--- src/rtl/dec_to_bin_pkg.sv ---
// Shared types and constants for the BCD-to-binary converter.
package dec_pkg;

  localparam int DIGITS  = 3;
  localparam int ITER    = 10;
  localparam int ACC_W   = 10;
  localparam int BIN_W   = 8;
  localparam int BIN_MAX = 255;
  localparam int BCD_W   = 4 * DIGITS;
  localparam int CNT_W   = 4;

  typedef enum logic [1:0] {
    IDLE   = 2'd0,
    SHIFT  = 2'd1,
    FINISH = 2'd2
  } state_t;

  // True when a BCD digit is a legal decimal digit (0..9).
  function automatic logic digit_ok(input logic [3:0] d);
    return d <= 4'd9;
  endfunction

endpackage

--- src/rtl/dec_to_bin_if.sv ---
// Request/result bundle of the converter.
// Handshake: start is a request sampled only while the converter is idle;
// busy is high from the accepting edge until the edge that raises done;
// done is a one-cycle pulse marking bin/err/ovf valid, which then hold
// until the next accepted start (err/ovf clear there, bin holds until done).
interface dec_to_bin_if;
  import dec_pkg::*;

  logic               start;
  logic [3:0]         bit3;
  logic [3:0]         bit2;
  logic [3:0]         bit1;
  logic [BIN_W-1:0]   bin;
  logic               busy;
  logic               done;
  logic               err;
  logic               ovf;
  state_t             state;

  modport master (
    output start, bit3, bit2, bit1,
    input  bin, busy, done, err, ovf, state
  );

  modport slave (
    input  start, bit3, bit2, bit1,
    output bin, busy, done, err, ovf, state
  );

endinterface

--- src/rtl/dec_to_bin_adj.sv ---
// Reverse double-dabble correction for one BCD digit: subtract 3 if >= 8.
module bcd_adj_digit (
  input  logic [3:0] d,
  output logic [3:0] q
);

  // Digits of 8 or more came from a halved tens-carry and need the fixup.
  always_comb begin
    q = d;
    if (d >= 4'd8) q = d - 4'd3;
  end

endmodule

--- src/rtl/dec_to_bin.sv ---
// Three-digit BCD to 8-bit binary converter (reverse double-dabble),
// with invalid-digit error and saturation above 255.
module dec_to_bin
  import dec_pkg::*;
(
  input  logic          clk,
  input  logic          rst_n,
  dec_to_bin_if.slave   bus
);

  state_t             state, state_nxt;
  logic [BCD_W-1:0]   bcd, bcd_nxt;
  logic [ACC_W-1:0]   acc, acc_nxt;
  logic [CNT_W-1:0]   cnt, cnt_nxt;
  logic [BIN_W-1:0]   bin_q, bin_nxt;
  logic               busy_q, busy_nxt;
  logic               done_q, done_nxt;
  logic               err_q, err_nxt;
  logic               ovf_q, ovf_nxt;

  logic [BCD_W+ACC_W-1:0] shifted;
  logic [BCD_W-1:0]       bcd_sh;
  logic [BCD_W-1:0]       bcd_adj;
  logic [ACC_W-1:0]       acc_sh;

  assign shifted = {bcd, acc} >> 1;
  assign bcd_sh  = shifted[BCD_W+ACC_W-1:ACC_W];
  assign acc_sh  = shifted[ACC_W-1:0];

  for (genvar g = 0; g < DIGITS; g++) begin : g_adj
    bcd_adj_digit u_adj (
      .d (bcd_sh[4*g +: 4]),
      .q (bcd_adj[4*g +: 4])
    );
  end

  // State, datapath and output registers.
  always_ff @(posedge clk or negedge rst_n) begin
    if (!rst_n) begin
      state  <= IDLE;
      bcd    <= '0;
      acc    <= '0;
      cnt    <= '0;
      bin_q  <= '0;
      busy_q <= 1'b0;
      done_q <= 1'b0;
      err_q  <= 1'b0;
      ovf_q  <= 1'b0;
    end else begin
      state  <= state_nxt;
      bcd    <= bcd_nxt;
      acc    <= acc_nxt;
      cnt    <= cnt_nxt;
      bin_q  <= bin_nxt;
      busy_q <= busy_nxt;
      done_q <= done_nxt;
      err_q  <= err_nxt;
      ovf_q  <= ovf_nxt;
    end
  end

  // Next-state and next-output logic; done is a pulse, everything else holds.
  always_comb begin
    state_nxt = state;
    bcd_nxt   = bcd;
    acc_nxt   = acc;
    cnt_nxt   = cnt;
    bin_nxt   = bin_q;
    busy_nxt  = busy_q;
    done_nxt  = 1'b0;
    err_nxt   = err_q;
    ovf_nxt   = ovf_q;
    unique case (state)
      IDLE: begin
        if (bus.start) begin
          bcd_nxt  = {bus.bit3, bus.bit2, bus.bit1};
          acc_nxt  = '0;
          cnt_nxt  = '0;
          err_nxt  = 1'b0;
          ovf_nxt  = 1'b0;
          busy_nxt = 1'b1;
          if (!digit_ok(bus.bit3) || !digit_ok(bus.bit2) || !digit_ok(bus.bit1)) begin
            err_nxt   = 1'b1;
            state_nxt = FINISH;
          end else begin
            state_nxt = SHIFT;
          end
        end
      end
      SHIFT: begin
        bcd_nxt = bcd_adj;
        acc_nxt = acc_sh;
        cnt_nxt = cnt + 1'b1;
        if (cnt == CNT_W'(ITER - 1)) state_nxt = FINISH;
      end
      FINISH: begin
        // Overflow is judged on the full accumulator, not its low byte.
        if (err_q) begin
          bin_nxt = '0;
        end else if (acc > ACC_W'(BIN_MAX)) begin
          bin_nxt = BIN_W'(BIN_MAX);
          ovf_nxt = 1'b1;
        end else begin
          bin_nxt = acc[BIN_W-1:0];
        end
        done_nxt  = 1'b1;
        busy_nxt  = 1'b0;
        state_nxt = IDLE;
      end
      default: state_nxt = IDLE;
    endcase
  end

  assign bus.bin   = bin_q;
  assign bus.busy  = busy_q;
  assign bus.done  = done_q;
  assign bus.err   = err_q;
  assign bus.ovf   = ovf_q;
  assign bus.state = state;

endmodule

--- src/flat_wrapper.sv ---
// flat-port wrapper written by rule: the top's interface ports become plain ports
module dec_to_bin_flat import dec_pkg::*;
  (clk, rst_n, bus_start, bus_bit3, bus_bit2, bus_bit1, bus_bin, bus_busy, bus_done, bus_err, bus_ovf, bus_state);
  dec_to_bin_if bus_i ();
  input  logic clk;
  input  logic rst_n;
  input wire logic [$bits(bus_i.start)-1:0] bus_start;
  input wire logic [$bits(bus_i.bit3)-1:0] bus_bit3;
  input wire logic [$bits(bus_i.bit2)-1:0] bus_bit2;
  input wire logic [$bits(bus_i.bit1)-1:0] bus_bit1;
  output wire logic [$bits(bus_i.bin)-1:0] bus_bin;
  output wire logic [$bits(bus_i.busy)-1:0] bus_busy;
  output wire logic [$bits(bus_i.done)-1:0] bus_done;
  output wire logic [$bits(bus_i.err)-1:0] bus_err;
  output wire logic [$bits(bus_i.ovf)-1:0] bus_ovf;
  output wire logic [$bits(bus_i.state)-1:0] bus_state;
  assign bus_i.start = bus_start;
  assign bus_i.bit3 = bus_bit3;
  assign bus_i.bit2 = bus_bit2;
  assign bus_i.bit1 = bus_bit1;
  assign bus_bin = bus_i.bin;
  assign bus_busy = bus_i.busy;
  assign bus_done = bus_i.done;
  assign bus_err = bus_i.err;
  assign bus_ovf = bus_i.ovf;
  assign bus_state = bus_i.state;
  dec_to_bin u_core (.clk(clk), .rst_n(rst_n), .bus(bus_i));
endmodule
--- config.mk ---
export PLATFORM = asap7
export DESIGN_NAME = dec_to_bin_flat
export DESIGN_NICKNAME = d
export VERILOG_FILES = /design/src/rtl/dec_to_bin_pkg.sv /design/src/rtl/dec_to_bin_if.sv /design/src/rtl/dec_to_bin_adj.sv /design/src/rtl/dec_to_bin.sv /design/src/flat_wrapper.sv
export SDC_FILE = /design/constraint.sdc
export NUM_CORES = 1
export LEC_CHECK = 0
export BUFFER_PORTS_ARGS = -buffer_cell BUFx2_ASAP7_75t_R
export CAP_MARGIN = 20
export CORE_ASPECT_RATIO = 0.7
export CORE_MARGIN = 2.5
export CORE_UTILIZATION = 50
export CORNER = BC
export DETAILED_ROUTE_END_ITERATION = 12
export GPL_TIMING_DRIVEN = 0
export PLACE_DENSITY = 0.76
export SLEW_MARGIN = 40
export SYNTH_ARGS = -nofsm -noshare
export SYNTH_HDL_FRONTEND = slang
export SYNTH_SLANG_ARGS = --single-unit
--- constraint.sdc ---
# times in ps, capacitances in fF
create_clock -name clk -period 200 [get_ports clk]
set_clock_uncertainty 10 [all_clocks]
set_input_delay 30 -clock clk [delete_from_list [all_inputs] [get_ports clk]]
set_output_delay 30 -clock clk [all_outputs]
set_load 10 [all_outputs]
Word-level counts from Yosys, hierarchy flattened
Index checks and enable logic that the tools add are counted.
W data, S select, Z words.

cells by class
  mux-type cells = 23
  add/subtract/negate cells = 4
  eq/ne operators = 7
  order comparisons = 7
  reduce and logical (&&, ||, !) cells = 13

operator list
  operator               count
  $pmux W12 S2           1
  $pmux W10 S2           1
  $mux W4                4
  $mux W8                2
  $le A4 B4 Y1 const B   3
  $mux W12               1
  $gt A10 B8 Y1 const B  1
  $mux W10               1
  $ge A4 B4 Y1 const B   2
  $pmux W4 S2            1
  $reduce_and A2 Y1      4
  $sub A4 B2 Y4 const B  2
  $mux W1                6
  $mux W2                3
  $add A4 B1 Y4 const B  1
  $eq A4 B4 Y1 const B   1
  $ge A3 B4 Y1 const B   1
  $ne A2 B1 Y1 const B   2
  $ne A2 B2 Y1 const B   2
  $pmux W1 S2            2
  $pmux W2 S2            1
  $reduce_and A4 Y1      1
  $reduce_bool A2 Y1     2
  $sub A3 B2 Y4 const B  1
  5 further kinds        8

storage, ports and cells
  flip-flop bits (word level) = 40
  bits of input ports = 15
  output and inout bits = 14

Longest topological paths before layout
Gate-level depths: netlist of the first run.

  depth after elaboration = 7
  mapped depth = 7

By module
Synthesis of the first run repeated with hierarchy kept, for this count alone.

second synthesis, totals
  cell total of the unflattened synthesis = 205
  area total of the unflattened synthesis = 31.201 um2

modules (own cells, without submodules)
  module         times used  sequential area each (um2)  cells an instance  area each (um2)
  dec_to_bin     1           15.163                      181                28.446
  bcd_adj_digit  3           0.000                       8                  0.919

Worst setup path after synthesis of the first run
Ideal clock, no wire load.

  kind = reg2reg
  start = register u_core.state[1] (netlist: u_core.bus.state[1])
  end = register u_core.cnt[1]
  slack = 20.9 ps
  library setup time = 14.7 ps
  period minus slack after synthesis = 179.1 ps
  buffers on the path = 0
  cell stages (with the launch flop) = 5
  arrival = 154.4 ps
  data required time = 175.3 ps
  cells stage by stage = DFFASRHQNx1 > INVx1 > OA21x2 > OR2x2 > AO21x1

on the way
  longest elaborated chain between the ends = 3
  elaborated cells between the ends (all ways) = 6

ends and longest elaborated chain
  item                                                                        line              text
  start, declared                                                             dec_to_bin.sv:11  state_t state, state_nxt;
  start signal, assigned                                                      dec_to_bin.sv:50  state <= state_nxt;
  $eq A2 B1 Y1 / $logic_not A2 Y1 (equally long branches)                     dec_to_bin.sv:73  unique case (state)
  $reduce_bool A2 Y1 (no source line) / $ne A2 B2 Y1 (equally long branches)  -
  $reduce_and A2 Y1 (no source line)                                          -
  end signal, assigned                                                        dec_to_bin.sv:53  cnt <= cnt_nxt;
  end, declared                                                               dec_to_bin.sv:14  logic [CNT_W-1:0] cnt, cnt_nxt;

Parallel ways exist; a longest one is shown, timed or not.
A chain may end at the register's enable or synchronous reset.

Worst setup path in the final report of the first run
  start = register u_core.state[0] (netlist: u_core.bus.state[0])
  end = output port bus_state[0]

RTL lines
  item           line                text
  end, declared  flat_wrapper.sv:16  output wire logic [$bits(bus_i.state)-1:0] bus_state;

No word-level cell between the ends.

==> results.py, run 1 <==
metrics = {
    "place": {
        "numPortBuffers": 28,
        "dp.cells": 302,
        "place.gp.congestion": 0.545,
        "dp_hpwl_um": 437,
        "placed_cell_area_um2": 35.3,
    },
    "drt": {
        "wl_m2_um": 246,
        "wl_m4_um": 51,
        "vias": 2067,
        "wl_m3_um": 254,
        "wl_per_cell_um": 1.83,
        "avgViaCountPerCell": 6.56,
        "drt-initial-drc-count": 50,
        "drt-total-wl_um": 577,
        "route.detailed.drc": 0,
        "drtAntennaViolNets": 0,
        "top_layer": "M5",
        "firstDrtPassIters": 3,
    },
    "sta": {
        "finalHoldViolCount": 8,
        "finalSetupViolCount": 0,
        "rsz0062_at_grt": "no",
        "whs_ps": -6.15,
        "min_period_over_period": 0.965,
        "max_freq_mhz": 5180,
        "worstMarginPinSlew_ps": 142,
        "slew_headroom": 0.555,
        "slew_violations": 0,
        "fin_crit_ps": 193,
        "fin_setup_tns_ps": 0,
    },
    "grt": {
        "groute.usage.overall": 0.0420,
        "grt_max_degree": 41,
        "grt_pass1_wl_um": 917,
        "overflow": 0,
        "grt_pass1_vias": 1770,
    },
    "logic_synthesis": {
        "netlist_area_um2": 30.2,
        "ys_types": 26,
        "synthCells": 189,
        "async_reset_ff_frac": 1.00,
        "syn_avg_cell_area_um2": 0.160,
        "yosysSeqAreaShare": 0.502,
        "ys.flop_type": "DFFASRHQNx1",
        "yosys_warnings": 1,
        "yosys_register_bits": 40,
    },
    "layout": {
        "fin_util": 0.634,
        "ff_latch_area_um2": 15.2,
        "final_cell_mix": "40 x BUFx2, 40 x DFFASRHQNx1, 40 x TIEHIx1",
        "drive_gt1_frac": 0.335,
        "diodes": 0,
        "postLayoutCellArea_um2": 36.4,
        "synthToLayoutAreaGrowth_pct": 20.4,
        "multi_input_area_um2": 12.3,
        "num-nets-final": 283,
        "layout.cells.non_filler": 315,
        "num-fill-cells": 303,
    },
    "floorplanning": {
        "io_pins": 29,
        "coreArea_um2": 57.3,
        "fp-row-count": 23,
        "die_area_um2": 164,
        "die_w_um": 14.3,
        "start_util": 0.527,
        "fp.dieH_um": 11.5,
    },
    "worst_setup_path": {
        "crit_arrival_ps": 153,
        "reg2reg_slack_ps": 26,
        "startpoint_type": "flip-flop",
        "crit_fanout": 10,
        "path_cells": "BUFx6f > INVx6 > BUFx12f > BUFx3",
        "slowest_delay_ps": 47,
        "critPathKind": "flip-flop to output port",
        "end_kind": "output port",
        "cp.required_ps": 160,
        "cpMaxStageDelayCell": "DFFASRHQNx1",
    },
    "power": {
        "power_density_nw_per_um2": 46800,
        "p_leak_nw": 17.2,
        "vdd_drop_max_v": 0.0198,
    },
    "run_status": {
        "status": "finished, violations left",
        "violations": "negative hold slack",
    },
    "cts": {
        "cts_tree": "done",
        "clk_path_buf_depth": 2,
        "cts.sinks": 40,
        "cts-root-buf": "BUFx2",
        "clkTransAtPathRegs_ps": 30,
        "postCtsSetupBuffers": 0,
        "clock_latency_ps": 40,
        "cts_max_level": 2,
        "cts-buffers-inserted": 5,
    },
    "run": {
        "drv_cap": 0,
    },
    "min_path": {
        "min_path_type": "primary input to asynchronous set/reset pin",
    },
}
-- where the power goes --
group	switching [mW]	internal [mW]
sequential	0.118	0.422
combinational	0.552	0.445
clock	0.100	0.0660
total	0.770	0.933
-- final timing paths --
kind | cells past startpoint | startpoint | end
min in group clk | 3 | bus_bit1[0] | u_core.bcd[0]
max reg2reg | 5 | u_core.bus.state[1] | u_core.acc[4]
max in group asynchronous | 1 | rst_n | u_core.bcd[1]
min reg2reg | 1 | u_core.bus.bin[7] | u_core.bus.bin[7]
min | 1 | rst_n | u_core.bcd[6]
max | 4 | u_core.bus.state[0] | bus_state[0]
-- synthesized netlist by cell type, drive strengths merged (5+ instances only) --
cell type / instances / area share
BUF: 12 / 0.054
OAI22: 18 / 0.087
AO21: 15 / 0.043
OR3: 8 / 0.023
AOI22: 5 / 0.024
AND3: 15 / 0.043
NAND2: 11 / 0.036
OR2: 6 / 0.017
DFFASRHQN: 40 / 0.50
OA21: 17 / 0.057
INV: 22 / 0.034
-- through the flow --
stage                     power (mW)  setup slack (ps)
final                           1.70              7.07
after CTS                       1.71              3.18
after global routing            1.76              2.49
after floorplan                 1.40              20.9
after detailed placement        1.54              33.3
after global placement          1.54              34.2
-- routing by layer --
metal / GRT usage / vias to the layer above
M1: - / 770
M6: 0 / 0
M7: 0 / -
M2: 0.107 / 1158
M5: 0.0131 / 0
M4: 0.0167 / 26
M3: 0.0690 / 113
-- critical path: cells and delay by family, from the launching register on --
kind | cells | cell delay [ps]
buf+inv | 4 | 62
flops | 1 | 47
-- flip-flops by register name (all words and copies together) (netlist names) --
name	count
u_core.bus.ovf	1
u_core.bus.err	1
u_core.bcd	12
u_core.cnt	4
u_core.bus.bin	8
u_core.bus.done	1
u_core.acc	10
u_core.bus.state	2
u_core.bus.busy	1
-- logic make-up after synthesis --
logic type,after synthesis,synth area share
AND/OR/NAND/NOR,45,0.137
other,1,0.00145
flip-flops,40,0.502
buffers and inverters,34,0.0883
AO/OA/AOI/OAI,65,0.250
XOR/XNOR,4,0.0212
-- layout make-up --
type / count / area share
well taps: 46 / 0.0369
tie cells: 40 / 0.0481
clock inverters: 1 / 0.00240
flip-flops and latches: 40 / 0.417
inverters: 22 / 0.0285
clock buffers: 7 / 0.0168
plain buffers: 12 / 0.0449
multi-input cells: 114 / 0.339
repair buffers: 33 / 0.0665
-- repair_timing --
item | CTS | global route
endpoints found under the hold margin | 5 | 0
hold buffers | 5 | 0
gates resized for setup | 0 | 1
endpoints found under the setup margin | 0 | 1
No activity file was read; power rests on OpenSTA's default activity.
==> inputs of run 2 (changes only) <==
Settings changed: GPL_ROUTABILITY_DRIVEN set to 0.
Clock period 200 ps to 215 ps, I/O delays scaled along.
==> run 2 against run 1 <==
Effect of this change:
- the flow still finishes with violations (negative hold slack)
- combinational power fell by 7.1%
- die area did not move
- utilization barely moved
- power fell by 7.1%
- global-route usage did not move
- register-to-register slack improved by 15 ps
- via count did not move
- highest routed layer unchanged
==> results.py, run 2 (synthesis gave the netlist of run 1 again) <==
metrics = {
    "drt": {
        "wl_m4_um": 51,
        "drtAntennaViolNets": 0,
        "wl_m2_um": 246,
        "avgViaCountPerCell": 6.56,
        "firstDrtPassIters": 3,
        "drt-initial-drc-count": 50,
        "drt-total-wl_um": 577,
        "wl_m3_um": 254,
        "wl_per_cell_um": 1.83,
        "vias": 2067,
        "route.detailed.drc": 0,
    },
    "floorplanning": {
        "die_w_um": 14.3,
        "fp.dieH_um": 11.5,
        "fp-row-count": 23,
        "io_pins": 29,
        "coreArea_um2": 57.3,
        "start_util": 0.527,
        "die_area_um2": 164,
    },
    "layout": {
        "num-fill-cells": 302,
        "final_cell_mix": "41 x BUFx2, 40 x DFFASRHQNx1, 40 x TIEHIx1",
        "ff_latch_area_um2": 15.2,
        "num-nets-final": 283,
        "drive_gt1_frac": 0.335,
        "multi_input_area_um2": 12.3,
        "diodes": 0,
        "synthToLayoutAreaGrowth_pct": 20.4,
        "regMostFlops": "u_core.bcd",
        "largest_register_ff_count": 12,
        "layout.cells.non_filler": 315,
        "final_common_cell": "BUFx2",
    },
    "cts": {
        "clkTransAtPathRegs_ps": 30,
        "cts_max_level": 2,
        "cts.repair.resized": 0,
        "clk_path_buf_depth": 2,
        "cts.sinks": 40,
        "cts-hold-fix-buffers": 5,
        "cts-root-buf": "BUFx2",
        "clock_latency_ps": 40,
        "cts-buffers-inserted": 5,
        "cts_tree": "done",
        "postCtsSetupBuffers": 0,
    },
    "worst_setup_path": {
        "end_kind": "output port",
        "critPathKind": "flip-flop to output port",
        "path_buf_inv": 4,
        "slowest_delay_ps": 47,
        "crit_family": "buffers and inverters",
        "path_cells": "BUFx6f > INVx6 > BUFx12f > BUFx2",
        "r2r-start": "u_core.bus.state[1]",
        "cp.required_ps": 173,
        "crit_fanout": 10,
        "crit_arrival_ps": 158,
        "cpMaxStageDelayCell": "DFFASRHQNx1",
        "cp-startpoint": "u_core.bus.state[0]",
        "startpoint_type": "flip-flop",
    },
    "sta": {
        "max_freq_mhz": 5000,
        "finalHoldViolCount": 6,
        "whs_ps": -3.90,
        "slew_violations": 0,
        "rsz0062_at_grt": "no",
        "fin_crit_ps": 200,
        "finalSetupViolCount": 0,
        "min_period_over_period": 0.930,
        "fin_setup_tns_ps": 0,
        "worstMarginPinSlew_ps": 142,
        "slew_headroom": 0.555,
    },
    "run_status": {
        "violations": "negative hold slack",
        "status": "finished, violations left",
    },
    "power": {
        "vdd_drop_max_v": 0.0184,
        "intPower_mw": 0.866,
        "p_sw_mw": 0.716,
        "p_leak_nw": 17.2,
        "clkPwrFrac": 0.098,
        "power_density_nw_per_um2": 43500,
        "combPwrFrac": 0.585,
        "swShare": 0.453,
        "pwr-share-seq": 0.317,
    },
    "grt": {
        "grt_pass1_wl_um": 917,
        "grt_pass1_vias": 1770,
        "grt_max_degree": 41,
        "groute.usage.overall": 0.0420,
        "overflow": 0,
    },
    "min_path": {
        "min_path_type": "primary input to asynchronous set/reset pin",
    },
    "place": {
        "numPortBuffers": 28,
        "dp_hpwl_um": 437,
        "dp.cells": 302,
    },
    "run": {
        "drv_cap": 0,
    },
}
## run 2: final cells by class
class	instances	area share
Clock inverter	1	0.00241
Inverter	22	0.0285
Sequential cell	40	0.417
Clock buffer	7	0.0168
Multi-Input combinational cell	114	0.339
Buffer	12	0.0449
Timing Repair Buffer	33	0.0662
Tie cell	40	0.0481
Tap cell	46	0.0369
## run 2: power groups by stage
stage	clock network, mW	registers, mW	logic [mW]
after global routing	0.165	0.510	0.962
after CTS	0.156	0.502	0.930
after detailed placement	0	0.510	0.926
after floorplan	0	0.497	0.806
after global placement	0	0.508	0.923
final	0.155	0.502	0.926
## run 2: worst reg2reg max path, stage by stage (launching register included)
cell	delay, ps
DFFASRHQNx1	56
BUFx4f	24
NAND2x2	11
BUFx6f	17
BUFx3	26
OAI22x1	16
## run 2: layer usage
layer	vias to the layer above	part of all wire	global-route usage
M5	0	0.042	0.0131
M7	-	0	0
M2	1158	0.43	0.107
M3	113	0.44	0.0690
M6	0	0	0
M4	26	0.088	0.0167
M1	770	-	-
## run 2: worst paths after layout
path	slack (ps)	end	cells past startpoint
worst max-delay path	15	bus_state[0]	4
worst min-delay path	-4	u_core.bcd[6]	1
worst max register to register	41	u_core.acc[4]	5
worst min register to register	29	u_core.bus.bin[7]	1
max in group asynchronous	160	u_core.bcd[1]	1
min in group clk	6	u_core.bcd[0]	3
## run 2: through the flow
stage                      util  worst slack (ps)  hold slack (ps)  total power [mW]  instance area (um^2)
after floorplan               -              35.9             5.35              1.30                  31.9
after detailed placement  0.616              48.3             28.5              1.44                  35.3
final                     0.634              14.9            -3.90              1.58                  36.4
after global routing      0.634              10.2             2.74              1.64                  36.4
after CTS                 0.634              15.9             4.59              1.59                  36.4
after global placement    0.616              49.2             28.4              1.43                  35.3
==> inputs of run 3 (changes only) <==
Settings changed: CORE_UTILIZATION 50 to 58, PLACE_DENSITY 0.76 to 0.81.
==> run 3 against run 2 <==
Effect of this change:
- the flow still finishes with violations (negative hold slack)
- design area down 0.20%
- non-clock buffer count unchanged
- fmax up 0.80%
- critical path depth unchanged
- global-route usage up 0.70 points
- clock-buffer cell count unchanged
- utilization up 11 points
- flip-flop and latch count unchanged
- combinational power about the same
- worst hold slack better by 1.4 ps
- routed wire length up 3.6%
- highest routed layer unchanged
==> results.py, run 3 (synthesis gave the netlist of run 1 again) <==
metrics = {
    "run_status": {
        "status": "finished, violations left",
        "violations": "negative hold slack",
    },
    "drt": {
        "drtAntennaViolNets": 0,
        "route.detailed.drc": 0,
        "wl_m2_um": 239,
        "firstDrtPassIters": 3,
        "drt-initial-drc-count": 53,
        "wl_m4_um": 79,
        "wl_per_cell_um": 1.92,
        "drt-total-wl_um": 598,
        "top_layer": "M5",
        "vias": 2135,
        "avgViaCountPerCell": 6.86,
        "wl_m3_um": 258,
    },
    "sta": {
        "whs_ps": -2.50,
        "timing.final.ws_setup_ps": 16.5,
        "fin_crit_ps": 198,
        "finalHoldViolCount": 6,
        "rsz0062_at_grt": "no",
        "finalSetupViolCount": 0,
        "slew_violations": 0,
        "min_period_over_period": 0.923,
        "worstMarginPinSlew_ps": 141,
        "fin_setup_tns_ps": 0,
        "max_freq_mhz": 5040,
        "slew_headroom": 0.561,
    },
    "floorplanning": {
        "fp-row-count": 21,
        "io_pins": 29,
        "coreArea_um2": 48.7,
        "die_area_um2": 150,
        "start_util": 0.621,
        "die_w_um": 13.6,
        "fp.dieH_um": 11.0,
    },
    "cts": {
        "cts_max_level": 2,
        "postCtsSetupBuffers": 0,
        "cts-buffers-inserted": 5,
        "cts_tree": "done",
        "clk_path_buf_depth": 2,
        "clkTransAtPathRegs_ps": 27,
        "cts.sinks": 40,
        "cts-root-buf": "BUFx2",
        "clock_latency_ps": 39,
    },
    "power": {
        "vdd_drop_max_v": 0.0141,
        "combPwrFrac": 0.581,
        "pwr-share-seq": 0.315,
        "power_density_nw_per_um2": 44000,
        "p_sw_mw": 0.720,
        "intPower_mw": 0.876,
        "swShare": 0.451,
        "clkPwrFrac": 0.103,
        "p_leak_nw": 17.2,
    },
    "layout": {
        "diodes": 0,
        "num-nets-final": 283,
        "postLayoutCellArea_um2": 36.3,
        "regMostFlops": "u_core.bcd",
        "num-fill-cells": 254,
        "ff_latch_area_um2": 15.2,
        "final_cell_mix": "41 x BUFx2, 40 x DFFASRHQNx1, 40 x TIEHIx1",
        "final_common_cell": "BUFx2",
        "drive_gt1_frac": 0.335,
        "multi_input_area_um2": 12.3,
        "synthToLayoutAreaGrowth_pct": 20.1,
        "largest_register_ff_count": 12,
    },
    "worst_setup_path": {
        "crit_arrival_ps": 156,
        "crit_fanout": 10,
        "critPathKind": "flip-flop to output port",
        "reg2regPathDepth": 5,
        "cp.required_ps": 173,
        "end_kind": "output port",
        "startpoint_type": "flip-flop",
    },
    "grt": {
        "grt_pass1_vias": 1865,
        "grt_pass1_wl_um": 951,
        "grt_max_degree": 41,
        "overflow": 0,
        "groute.usage.overall": 0.0490,
    },
    "place": {
        "placed_cell_area_um2": 35.2,
        "dp_hpwl_um": 457,
        "dp_slack_ps": 47.3,
        "numPortBuffers": 28,
    },
    "min_path": {
        "min_path_type": "primary input to asynchronous set/reset pin",
    },
    "run": {
        "drv_cap": 0,
    },
}
==> run 3: cell count changes in the layout (fill, tap and decap cells not counted) <==
| cell | delta |
|---|---|
| INVx3 | +1 |
| INVx4 | -1 |
| BUFx12 | +1 |
| BUFx8 | -1 |
==> run 3: area by class of cell <==
cell class | instances | area share
buffer | 12 | 0.0450
tap | 42 | 0.0337
timing repair buffer | 33 | 0.0663
tie | 40 | 0.0482
multi-input combinational | 114 | 0.340
clock buffer | 7 | 0.0185
inverter | 22 | 0.0285
sequential | 40 | 0.418
clock inverter | 1 | 0.00201
==> run 3: through the flow <==
stage	utilization	power [mW]	hold WS [ps]	std cells
after floorplan	-	1.30	5.35	228
after global placement	0.723	1.43	28.2	298
after detailed placement	0.723	1.44	28.6	298
after CTS	0.745	1.60	3.96	311
after global routing	0.745	1.65	2.37	311
final	0.745	1.60	-2.50	311
==> run 3: timing repair <==
action	in CTS	in global routing
hold buffers	5	0
endpoints found under the hold margin	5	0
resized for setup	0	0
endpoints found under the setup margin	0	0
==> run 3: final timing paths <==
check,slack (ps),to,start
min,-2,u_core.bus.bin[6],rst_n
max,17,bus_state[0],u_core.bus.state[0]
max reg2reg,39,u_core.acc[2],u_core.bus.state[1]
min in group clk,5,u_core.bcd[11],bus_bit3[3]
max in group asynchronous,161,u_core.acc[6],rst_n
min reg2reg,29,u_core.bus.bin[5],u_core.bus.bin[5]
==> run 3: per-layer routing <==
metal	up-vias	track usage
M4	22	0.0243
M1	770	-
M3	150	0.0824
M2	1193	0.120
M5	0	0.0156
M6	0	0
M7	-	0
==> run 3: power by group through the flow <==
stage	Clock (mW)	Sequential, mW	Combinational (mW)
floorplan	0	0.497	0.806
global placement	0	0.508	0.919
detailed placement	0	0.511	0.928
CTS	0.166	0.503	0.932
global route	0.176	0.511	0.962
finish	0.165	0.503	0.928
==> run 3: critical path, cell delays in order, from the launching register on <==
cell and delay (ps):
DFFASRHQNx1 46, BUFx6f 20, INVx6 8, BUFx12f 14
BUFx2 26
